<file path="src/rtl/pwl_activation_unit.sv">
// Piecewise-linear activation: writable breakpoint table, segment select on the
// upper input bits, 3-stage interpolation pipeline with a global stall.
module pwl_activation_unit #(
    parameter int DATA_W = 8,
    parameter int IDX_W  = 4,
    parameter int ROUND  = 0
) (
    input  logic                     clk,
    input  logic                     rst_n,
    input  logic                     in_valid,
    output logic                     in_ready,
    input  logic signed [DATA_W-1:0] in_x,
    output logic                     out_valid,
    input  logic                     out_ready,
    output logic signed [DATA_W-1:0] out_y,
    input  logic                     tbl_we,
    input  logic        [IDX_W-1:0]  tbl_addr,
    input  logic signed [DATA_W-1:0] tbl_data
);
    localparam int FRAC_W = DATA_W - IDX_W;
    localparam int DEPTH  = 2 ** IDX_W;
    localparam int PW     = DATA_W + FRAC_W + 2;
    localparam logic signed [PW-1:0] RND = (ROUND != 0) ? (PW'(1) << (FRAC_W - 1)) : PW'(0);

    logic signed [DATA_W-1:0] tbl [DEPTH];

    logic                     advance;
    logic        [DATA_W-1:0] u;
    logic        [IDX_W-1:0]  idx;
    logic        [IDX_W-1:0]  idx_nx;
    logic        [FRAC_W-1:0] rem;

    logic                     s1_valid;
    logic signed [DATA_W-1:0] s1_base;
    logic signed [DATA_W-1:0] s1_next;
    logic        [FRAC_W-1:0] s1_rem;
    logic                     s2_valid;
    logic signed [DATA_W-1:0] s2_base;
    logic signed [PW-1:0]     s2_prod;

    logic signed [DATA_W:0]   diff;
    logic signed [PW-1:0]     diff_ext;
    logic signed [PW-1:0]     rem_ext;
    logic signed [PW-1:0]     prod_c;
    logic signed [PW-1:0]     y_full;

    assign advance  = !out_valid | out_ready;
    assign in_ready = advance;

    // Offset-binary view of the input makes the segment index monotonic in x.
    assign u      = {~in_x[DATA_W-1], in_x[DATA_W-2:0]};
    assign idx    = u[DATA_W-1:FRAC_W];
    assign rem    = u[FRAC_W-1:0];
    assign idx_nx = (idx == '1) ? idx : idx + 1'b1;

    always_comb begin
        diff     = {s1_next[DATA_W-1], s1_next} - {s1_base[DATA_W-1], s1_base};
        diff_ext = PW'(diff);
        rem_ext  = PW'(s1_rem);
        prod_c   = diff_ext * rem_ext + RND;
        y_full   = PW'(s2_base) + (s2_prod >>> FRAC_W);
    end

    // Table writes ignore the stall; S1 samples the pre-write contents.
    always_ff @(posedge clk or negedge rst_n) begin
        if (!rst_n) begin
            for (int unsigned i = 0; i < DEPTH; i++) begin
                tbl[i] <= '0;
            end
        end else if (tbl_we) begin
            tbl[tbl_addr] <= tbl_data;
        end
    end

    always_ff @(posedge clk or negedge rst_n) begin
        if (!rst_n) begin
            s1_valid  <= 1'b0;
            s1_base   <= '0;
            s1_next   <= '0;
            s1_rem    <= '0;
            s2_valid  <= 1'b0;
            s2_base   <= '0;
            s2_prod   <= '0;
            out_valid <= 1'b0;
            out_y     <= '0;
        end else if (advance) begin
            s1_valid  <= in_valid;
            s1_base   <= tbl[idx];
            s1_next   <= tbl[idx_nx];
            s1_rem    <= rem;
            s2_valid  <= s1_valid;
            s2_base   <= s1_base;
            s2_prod   <= prod_c;
            out_valid <= s2_valid;
            out_y     <= y_full[DATA_W-1:0];
        end
    end
endmodule

</file>
<file path="config.mk">
export PLATFORM = ihp-sg13g2
export DESIGN_NAME = pwl_activation_unit
export DESIGN_NICKNAME = d
export VERILOG_FILES = /design/src/rtl/pwl_activation_unit.sv
export SDC_FILE = /design/constraint.sdc
export NUM_CORES = 1
export LEC_CHECK = 0
export ABC_CLOCK_PERIOD_IN_PS = 3420
export BUFFER_PORTS_ARGS = -buffer_cell sg13g2_buf_2
export CAP_MARGIN = 40
export CORE_MARGIN = 17
export CORE_UTILIZATION = 38
export DETAILED_ROUTE_END_ITERATION = 8
export SYNTH_ARGS = -nofsm -noshare
export SYNTH_HDL_FRONTEND = slang
export SYNTH_SLANG_ARGS = --single-unit
</file>
<file path="constraint.sdc">
create_clock -name clk -period 3.42 [get_ports clk]
set_clock_uncertainty 0.1 [all_clocks]
set_input_delay 0.171 -clock clk [delete_from_list [all_inputs] [get_ports clk]]
set_output_delay 0.171 -clock clk [all_outputs]
set_load 0.01 [all_outputs]
</file>
# Word-level counts from Yosys, hierarchy flattened
# Cells that the tools add are included.
# Widths: inputs -> output; s select.
# classes
n_addsub,3
muxes,10
mul,1
eq_ne,1
order_cmp,4
div,0
n_reduce_logical,2
shifts,0
bitwise,5
# ops
cell,n
$bwmux 128,1
$bmux 8 s4,2
$mux 8,5
$demux 8 s4,1
$ge 5x5->1 const B,3
$not 4->5,3
$mul 9x5->12,1
$sub 8x8->9,1
$add 8x8->8,1
$lt 5x1->1 const B,1
$add 4x1->4 const B,1
$eq 4x4->1 const B,1
$mux 4,1
$logic_and 1x1->1,1
$logic_not 1->1,1
$not 1->1,1
$or 1x1->1,1
# totals
inputBits,25
register_bits,179
word_cells,51
mem_count,0
latchBits,0
romBits,0
ramBits,0

# Longest topological paths before layout
# Gate-level depths: netlist (run 1).
# depth
ltp_word,7
ltp_mapped,22

# Worst setup path before layout (run 1)
# Ideal clock, no wire load.
# synth_timing
path_kind,register -> register
from,reg s1_next[1]
to,reg s2_prod[11]
stages_incl_launch_ff,21
path_buffers,3
path_slack_ns,0.291
arrival_ns,2.903
setup_time_ns,0.126
path_cell_list,dfrbpq_1 -> buf_8 -> nor2b_1 -> a221oi_1 -> buf_2 -> nor3_1 -> nor3_1 -> nor4_1 -> xor2_1 -> xor2_1 -> xnor2_1 -> a221oi_1 -> a221oi_1 -> a221oi_1 -> buf_2 -> a21o_1 -> a21o_1 -> nand2_1 -> a221oi_1 -> mux2_1 -> nor3_2
# synth_via
elab_chain_len,2
# synth_rtl
element,line_no,text
start: declaration,35,logic signed [DATA_W-1:0] s1_next;
start signal: assignment,89,s1_next <= tbl[idx_nx];
$sub 8x8->9,57,"diff = {s1_next[DATA_W-1], s1_next} - {s1_base[DATA_W-1], s1_base};"
$mul 9x5->12,60,prod_c = diff_ext * rem_ext + RND;
end signal: assignment,93,s2_prod <= prod_c;
end: declaration,39,logic signed [PW-1:0] s2_prod;
# No other way between the ends.
# A chain may end at the register's enable or synchronous reset.

# Worst setup path after layout (run 1)
# layout_timing
from,reg s1_next[2]
to,reg s2_prod[11]
# The elaborated chain is that of the path after synthesis.

==> results_dict.tcl, run 1 <==
set metrics [dict create \
    grt_overflow 0 \
    die-height_um 264 \
    ir_drop_v 0.0177 \
    place_congestion 0.469 \
    grt_max_degree 17 \
    cts_made_buffers 49 \
    dpl-instance-area_mm2 0.0206 \
    io_buffers 34 \
    htreeDepth 5 \
    synth-main-ff-cell "dfrbpq_1" \
    slew_viol_final 0 \
    slowest_delay_ps 260 \
    seq_power_share 0.361 \
    cts_root_buf "buf_8" \
    drt-total-wl_um 38800 \
    fin_util 0.436 \
    drv_fanout 1 \
    ant_nets 0 \
    drt_iter0_drc 499 \
    arrival_ps 3430 \
    hpwl_um 27800 \
    area_growth_pct 12.7 \
    cts_tree "done" \
    start_util 0.387 \
    cpMaxStageDelayCell "dfrbpq_1" \
    status "finished with violations" \
    wl_per_cell_um 32.5 \
    fin_area_mm2 0.0227 \
    synthTopCellsByCount "dfrbpq_1 (175), mux2_1 (151), buf_1 (84)" \
    fin_crit_sh 0.961 \
    clockPowerShare 0.193 \
    p_leak_nw 2000 \
    syn_avg_cell_area_um2 19.7 \
    n_antenna_cell 0 \
    fill_cells 2984 \
    taps 0 \
    switching_share 0.330 \
    hold_class "primary input to register" \
    power.density_mw_per_mm2 479 \
    hold_slack_ps 30.3 \
    setup_violations 0 \
    drv_cap 0 \
    rows 60 \
    drtPass1Iterations 6 \
    track_usage 0.0721 \
    syn_nets 1047 \
    period_needed_ps 3290 \
    yosysMostFrequentCell "dfrbpq_1" \
    insertion_delay_ps 370 \
    synth_area_leaders "dfrbpq_1 (43%), mux4_1 (15%), mux2_1 (14%)" \
    num-nets-final 1206 \
    ys_ff_latch 175 \
    pin_count 35 \
    cp-start-kind "register" \
    fp.coreArea_mm2 0.0521 \
    max-slew-margin-rel 0.655 \
    cts_max_path_buffers 3 \
    cts.sinks 175 \
    yosys.area.top_type "dfrbpq_1" \
    yosys_warnings 1 \
    crit_chain "xnor2_1 > buf_2 > buf_1 > nor2_1 > mux2_1 > nor4_1 > nor4_2 > xor2_1 > xor2_1 > xnor2_1 > buf_2 > a221oi_1 > buf_2 > nor4_2 > o21ai_1 > nand3_1 > a21oi_2 > nand2_1 > a221oi_1 > mux2_1 > nor3_2" \
    grt_pass1_vias 8515 \
    grt_pass1_wl_um 59300 \
    violations "fanout limit" \
    max_clock_freq_mhz 304 \
    netlist_area_mm2 0.0202 \
    ys_types 33 \
    tightest_slew_ps 866 \
    die_area_mm2 0.0699 \
    path_clk_slew_ps 30 \
    vias 8299 \
    worstPathRequired_ps 3560 \
    end_kind "register" \
    drive_gt1_frac 0.103 \
    seq_area_frac_synth 0.425 \
    path_class "register to register" \
    synth.top_cell.area_share 0.425 \
    path_max_fanout 7 \
    crit_top_cell "buf_2" \
    pwr-share-comb 0.447 \
    antenna_found_initial 0 \
    switchingPower_mw 3.59 \
    drcViolationCount 0 \
    postSynthCellCount 1022 \
    via_per_inst 6.95 \
    finalHoldViolCount 0 \
    p_int_mw 7.30 \
    dieWidth_um 264 \
]
[cell families (layout without fill, tap and decap cells)]
group / after synthesis / in the layout / share of synthesized area
muxes: 231 / 231 / 0.287
xor gates and xnor gates: 64 / 64 / 0.0461
AOI/OAI and AO/OA: 139 / 139 / 0.0697
DFF: 175 / 175 / 0.425
buffers and inverters: 125 / 297 / 0.0478
and+or+nand+nor: 288 / 288 / 0.124
[layout make-up]
type | count | area, um^2 | share of cell area
Clock buffer | 49 | 1500 | 0.0662
Clock inverter | 15 | 81.6 | 0.00359
Inverter | 29 | 158 | 0.00695
Multi-Input combinational cell | 722 | 10700 | 0.472
Sequential cell | 175 | 8580 | 0.377
Timing Repair Buffer | 204 | 1680 | 0.0741
[flip-flops by register name, indices dropped and copies added (netlist names)]
signal,cells
tbl,128
s1_rem,4
s1_valid,1
s2_prod,8
s1_base,8
s2_base,8
s2_valid,1
s1_next,8
out_valid,1
out_y,8
[worst max-delay path: cells and delay by family (launching register included)]
family / cells / cell delay [ps]
and+or+nand+nor: 7 / 720
xor gates and xnor gates: 4 / 530
muxes: 2 / 330
buffers and inverters: 4 / 490
AOI/OAI and AO/OA: 4 / 710
DFF: 1 / 260
[cell usage in the layout, fill, tap and decap left out, drive strengths merged, types with 11 or more instances in the layout]
cell,instances
buf,241
dfrbpq,175
mux2,151
mux4,80
nand2,75
nor2,66
o21ai,63
xnor2,47
inv,44
a21oi,41
nor3,25
nor2b,23
nand2b,22
xor2,17
nand3,16
nand4,14
and2,13
a21o,12
a221oi,12
dlygate4sd3,12
a22oi,11
nor4,11
[per-stage QoR]
stage | power (mW) | setup WS, ps | setup TNS (ps) | std cells
6_report | 10.9 | 134 | 0 | 1194
5_1_grt | 11.5 | -69.8 | -69.8 | 1194
4_1_cts | 10.5 | 18.4 | 0 | 1157
3_5_place_dp | 8.36 | 40.7 | 0 | 1081
3_3_place_gp | 8.28 | 113 | 0 | 1081
2_1_floorplan | 7.38 | 291 | 0 | 1022
[final timing paths]
check                           startpoint          end  slack [ps]  depth (start not counted)
worst max-delay path            s1_next[2]  s2_prod[11]         130                         21
worst min-delay path               in_x[7]   s1_base[2]          30                          4
worst max register to register  s1_next[2]  s2_prod[11]         130                         21
worst min register to register    out_y[2]     out_y[2]         180                          2
max in group asynchronous            rst_n   s2_prod[6]        2090                          5
min in group asynchronous            rst_n      tbl[38]         310                          2
[power by group through the flow]
stage	clock network [mW]	logic, mW	registers, mW
after global routing	2.20	5.36	3.99
after detailed placement	0	4.41	3.95
final	2.10	4.86	3.93
after global placement	0	4.35	3.93
after floorplan	0	3.57	3.82
after CTS	2.11	4.43	3.93
[routing by layer]
metal / vias to the layer above / wire length (um) / global-route usage
Metal5: - / 27 / 0
Metal4: 4 / 922 / 0.000123
Metal3: 168 / 17000 / 0.116
Metal2: 3889 / 20900 / 0.179
Metal1: 4238 / - / -
[timing repair]
action	CTS	global route
hold buffers	12	0
setup buffers	0	37
gates resized for setup	0	17
hold endpoints to repair	22	0
setup endpoints to repair	0	3
No activity file was read; power rests on OpenSTA's default activity.
==> inputs of run 2 (changes only) <==
--- a/config.mk
+++ b/config.mk
@@ -10,6 +10,7 @@
 export CAP_MARGIN = 40
 export CORE_MARGIN = 17
 export CORE_UTILIZATION = 38
+export CTS_BUF_LIST = sg13g2_buf_4
 export DETAILED_ROUTE_END_ITERATION = 8
 export SYNTH_ARGS = -nofsm -noshare
 export SYNTH_HDL_FRONTEND = slang
==> run 2 against run 1 <==
Net effect: the run still ends with fanout limit unresolved; final area shrank 3.5%; register-to-register slack about the same; first-iteration DRC count is 0.20% lower; highest routed layer is now Metal4.
==> results_dict.tcl, run 2 (same netlist as run 1, synthesis figures left out) <==
set metrics [dict create \
    grt_overflow 0 \
    grt_max_degree 17 \
    status "finished with violations" \
    cpMaxStageDelayCell "o21ai_1" \
    htreeDepth 5 \
    num-nets-final 1205 \
    p_leak_nw 2020 \
    final_common_cell "dfrbpq_1" \
    drv_cap 0 \
    tightest_slew_ps 858 \
    slowest_delay_ps 240 \
    max_clock_freq_mhz 303 \
    area_growth_pct 8.71 \
    cts_tree "done" \
    cp.depth 20 \
    grt_pass1_vias 8511 \
    fin_crit_sh 0.964 \
    track_usage 0.0715 \
    path_class "register to register" \
    power.density_mw_per_mm2 448 \
    hold_class "primary input to register" \
    pin_count 35 \
    place_congestion 0.469 \
    multiInputGateArea_mm2 0.0107 \
    cts.sinks 175 \
    period_needed_ps 3300 \
    whs_path_depth 3 \
    fin_area_mm2 0.0219 \
    cp-start-kind "register" \
    drive_gt1_frac 0.101 \
    insertion_delay_ps 410 \
    setup_violations 0 \
    start_util 0.387 \
    drv_fanout 1 \
    cts_root_buf "buf_4" \
    cts_made_buffers 49 \
    crit_family "simple AND/OR/NAND/NOR gates" \
    worstPathRequired_ps 3580 \
    largest_register_ff_count 128 \
    drt-total-wl_um 38600 \
    vias 8291 \
    fp.coreArea_mm2 0.0521 \
    ff2ff_path_depth 20 \
    drtPass1Iterations 4 \
    antenna_found_initial 0 \
    wl_per_cell_um 32.4 \
    fin_tns_setup_ps 0 \
    end_kind "register" \
    drcViolationCount 0 \
    die-height_um 264 \
    path_max_fanout 6 \
    ant_nets 0 \
    cts_max_path_buffers 3 \
    final_cell_mix "dfrbpq_1 (173), mux2_1 (151), buf_1 (139)" \
    rows 60 \
    via_per_inst 6.95 \
    n_antenna_cell 0 \
    drt_iter0_drc 498 \
    max-slew-margin-rel 0.658 \
    dpl-instance-area_mm2 0.0206 \
    hpwl_um 27800 \
    grt_pass1_wl_um 59000 \
    path_clk_slew_ps 50 \
    fin_util 0.420 \
    ir_drop_v 0.0176 \
    taps 0 \
    crit_chain "nand2b_2 > o21ai_1 > buf_2 > mux2_1 > nor4_2 > nor4_2 > xor2_1 > xor2_1 > xnor2_1 > buf_2 > a221oi_1 > buf_2 > nor4_2 > o21ai_1 > nand3_1 > a21o_1 > nor4_1 > nor4_1 > mux2_1 > nor3_2" \
    violations "fanout limit" \
    cp.buffers_inverters 3 \
    seqCellArea_mm2 0.00858 \
    io_buffers 34 \
    fill_cells 3049 \
    finalHoldViolCount 0 \
    arrival_ps 3460 \
    dieWidth_um 264 \
    die_area_mm2 0.0699 \
    slew_viol_final 0 \
    top_register "tbl" \
]
[run 2: changes by cell type in the layout (fill, tap and decap cells not counted), sizes merged]
cell	delta
buf	-2
dlygate4sd3	+1
[run 2: area by class of cell]
class	count	share of cell area
Clock inverter	15	0.00372
Sequential cell	175	0.391
Timing Repair Buffer	203	0.0768
Clock buffer	49	0.0324
Inverter	29	0.00720
Multi-Input combinational cell	722	0.489
[run 2: report_power, final]
| group | internal [mW] | switching, mW | total, mW |
|---|---|---|---|
| registers | 3.59 | 0.328 | 3.92 |
| clock network | 0.538 | 0.531 | 1.07 |
| logic | 2.28 | 2.57 | 4.85 |
| total | 6.41 | 3.42 | 9.83 |
[run 2: through the flow]
step           worst slack [ps]  cells  total power, mW  hold slack, ps
2_1_floorplan               291   1022             7.38             163
3_3_place_gp                113   1081             8.28             171
3_5_place_dp               40.7   1081             8.36             176
4_1_cts                    2.02   1157             9.42           0.508
5_1_grt                   -65.3   1193             10.5            9.04
6_report                    122   1193             9.83            34.7
[run 2: path summary, 6_finish.rpt]
check / startpoint / endpoint / slack [ps]
worst max-delay path: s1_next[0] / s2_prod[11] / 120
worst min-delay path: tbl_data[0] / tbl[16] / 30
worst max register to register: s1_next[0] / s2_prod[11] / 120
worst min register to register: out_y[2] / out_y[2] / 180
max in group asynchronous: rst_n / out_y[3] / 2130
min in group asynchronous: rst_n / tbl[38] / 290
[run 2: what timing repair did]
| item | in CTS | in global routing |
|---|---|---|
| endpoints found under the hold margin | 22 | 1 |
| hold buffers | 12 | 1 |
| setup endpoints to repair | 0 | 3 |
| setup buffers | 0 | 35 |
| gates resized for setup | 0 | 15 |
[run 2: worst min-delay path, stage by stage]
cell and delay [ps]:
buf_2 60, buf_1 130, mux2_1 130
[run 2: per-layer routing]
layer / wire, um / vias up / GRT usage
Metal1: - / 4237 / -
Metal4: 830 / 0 / 0.000123
Metal5: 0 / - / 0
Metal2: 20900 / 3914 / 0.177
Metal3: 16900 / 140 / 0.114
==> inputs of run 3 (changes only) <==
--- a/config.mk
+++ b/config.mk
@@ -9,9 +9,10 @@
 export BUFFER_PORTS_ARGS = -buffer_cell sg13g2_buf_2
 export CAP_MARGIN = 40
 export CORE_MARGIN = 17
-export CORE_UTILIZATION = 38
+export CORE_UTILIZATION = 55
 export CTS_BUF_LIST = sg13g2_buf_4
 export DETAILED_ROUTE_END_ITERATION = 8
+export PLACE_DENSITY = 0.74
 export SYNTH_ARGS = -nofsm -noshare
 export SYNTH_HDL_FRONTEND = slang
 export SYNTH_SLANG_ARGS = --single-unit
==> run 3 against run 2 <==
Net effect: the flow still finishes with violations (fanout limit); clock-buffer cell count unchanged; worst hold slack improved by 2.5 ps; utilization is 19 points higher.
==> results_dict.tcl, run 3 (same netlist as run 1, synthesis figures left out) <==
set metrics [dict create \
    insertion_delay_ps 410 \
    max-slew-margin-rel 0.611 \
    cts_tree "done" \
    track_usage 0.0945 \
    worstReg2RegEnd "s2_prod[11]" \
    top_register "tbl" \
    path_max_fanout 7 \
    grt_max_degree 17 \
    grt_pass1_wl_um 56400 \
    status "finished with violations" \
    io_buffers 34 \
    n_antenna_cell 0 \
    drt_iter0_drc 462 \
    rows 50 \
    power.density_mw_per_mm2 447 \
    cp-start-kind "register" \
    hold_class "primary input to register" \
    taps 0 \
    fin_util 0.608 \
    start_util 0.559 \
    setup_violations 0 \
    ant_nets 0 \
    final_common_cell "dfrbpq_1" \
    fin_tns_setup_ps 0 \
    htreeDepth 5 \
    worstPathRequired_ps 3590 \
    pin_count 35 \
    drv_cap 0 \
    largest_register_ff_count 128 \
    max_clock_freq_mhz 294 \
    cts.sinks 175 \
    drv_fanout 1 \
    arrival_ps 3570 \
    cts_root_buf "buf_4" \
    drtPass1Iterations 5 \
    vias 8406 \
    die_area_mm2 0.0508 \
    end_kind "register" \
    cts_max_path_buffers 3 \
    final_cell_mix "dfrbpq_1 (172), mux2_1 (150), buf_1 (143)" \
    hold_start "tbl_data[4]" \
    grt_pass1_vias 8356 \
    path_clk_slew_ps 50 \
    num-nets-final 1208 \
    drt-total-wl_um 37000 \
    drive_gt1_frac 0.102 \
    whs_path_depth 3 \
    placed_cells 1078 \
    antenna_found_initial 0 \
    dieWidth_um 225 \
    hpwl_um 26600 \
    finalHoldViolCount 0 \
    p_leak_nw 1030 \
    wl_per_cell_um 31.0 \
    hold_slack_ps 37.2 \
    rrSetupSlack_ps 20 \
    instances_no_fill 1196 \
    place_congestion 0.472 \
    via_per_inst 7.03 \
    cts_made_buffers 49 \
    slew_viol_final 0 \
    reg2reg_from "s1_next[2]" \
    die-height_um 225 \
    period_needed_ps 3400 \
    drcViolationCount 0 \
    ff2ff_path_depth 23 \
    grt_overflow 0 \
    ir_drop_v 0.0141 \
    area_growth_pct 8.91 \
    fp.coreArea_mm2 0.0361 \
    fin_crit_sh 0.993 \
    path_class "register to register" \
    tightest_slew_ps 976 \
    hold-path-endpoint "tbl[84]" \
    violations "fanout limit" \
]
==> run 3: cell types whose count changed in the layout (fill, tap and decap cells not counted), sizes merged <==
cell	delta
dlygate4sd3	+1
buf	+2
==> run 3: area by class of cell <==
class | instances | area, um^2
clock buffer | 49 | 711
clock inverter | 15 | 81.6
fill | 1743 | 14100
inverter | 29 | 158
multi-input combinational | 722 | 10700
sequential | 175 | 8580
timing repair buffer | 206 | 1710
==> run 3: worst max-delay path by stage <==
stage	start	end	depth (start not counted)
3_3_place_gp	s1_base[1]	s2_prod[11]	17
5_1_grt	s1_next[2]	s2_prod[11]	23
4_1_cts	s1_next[2]	s2_prod[11]	18
2_1_floorplan	s1_next[1]	s2_prod[11]	20
3_5_place_dp	s1_next[1]	s2_prod[11]	18
6_report	s1_next[2]	s2_prod[11]	23
==> run 3: report_power, final <==
| group | total (mW) | switching (mW) | internal [mW] |
|---|---|---|---|
| Combinational | 4.84 | 2.53 | 2.31 |
| Clock | 1.07 | 0.531 | 0.538 |
| Sequential | 3.92 | 0.330 | 3.59 |
==> run 3: routing by layer <==
layer | track usage | wire length, um | up-vias | share of wire
Metal3 | 0.145 | 15700 | 234 | 0.42
Metal2 | 0.241 | 19900 | 3921 | 0.54
Metal1 | - | - | 4251 | -
Metal5 | 0 | 0 | - | 0
Metal4 | 0.00215 | 1380 | 0 | 0.037
==> run 3: stage by stage <==
stage               worst slack, ps  total power [mW]  area [um^2]
finish                         22.7              9.83        22000
CTS                            55.4              9.35        21600
detailed placement             68.5              8.28        20500
global route                   -182              10.4        22000
global placement                196              8.16        20500
floorplan                       291              7.38        20200
==> run 3: what timing repair did <==
item,CTS,global route
setup buffers,0,40
setup endpoints to repair,0,3
gates resized for setup,0,20
endpoints found under the hold margin,28,0
hold buffers,14,0
==> run 3: critical path, cell delays in order (launching register included) <==
cell and delay [ps]:
dfrbpq_1 270, inv_1 80, a221oi_1 180, buf_2 140
buf_1 70, nor3_1 50, nor4_1 200, nor4_2 100
xor2_1 150, xor2_1 150, xnor2_1 90, buf_2 110
a221oi_1 180, buf_2 130, buf_1 80, nor4_2 50
o21ai_1 100, buf_2 120, a21o_1 130, a21o_1 150
nand2_1 110, a221oi_1 200, mux2_1 210, nor3_2 100
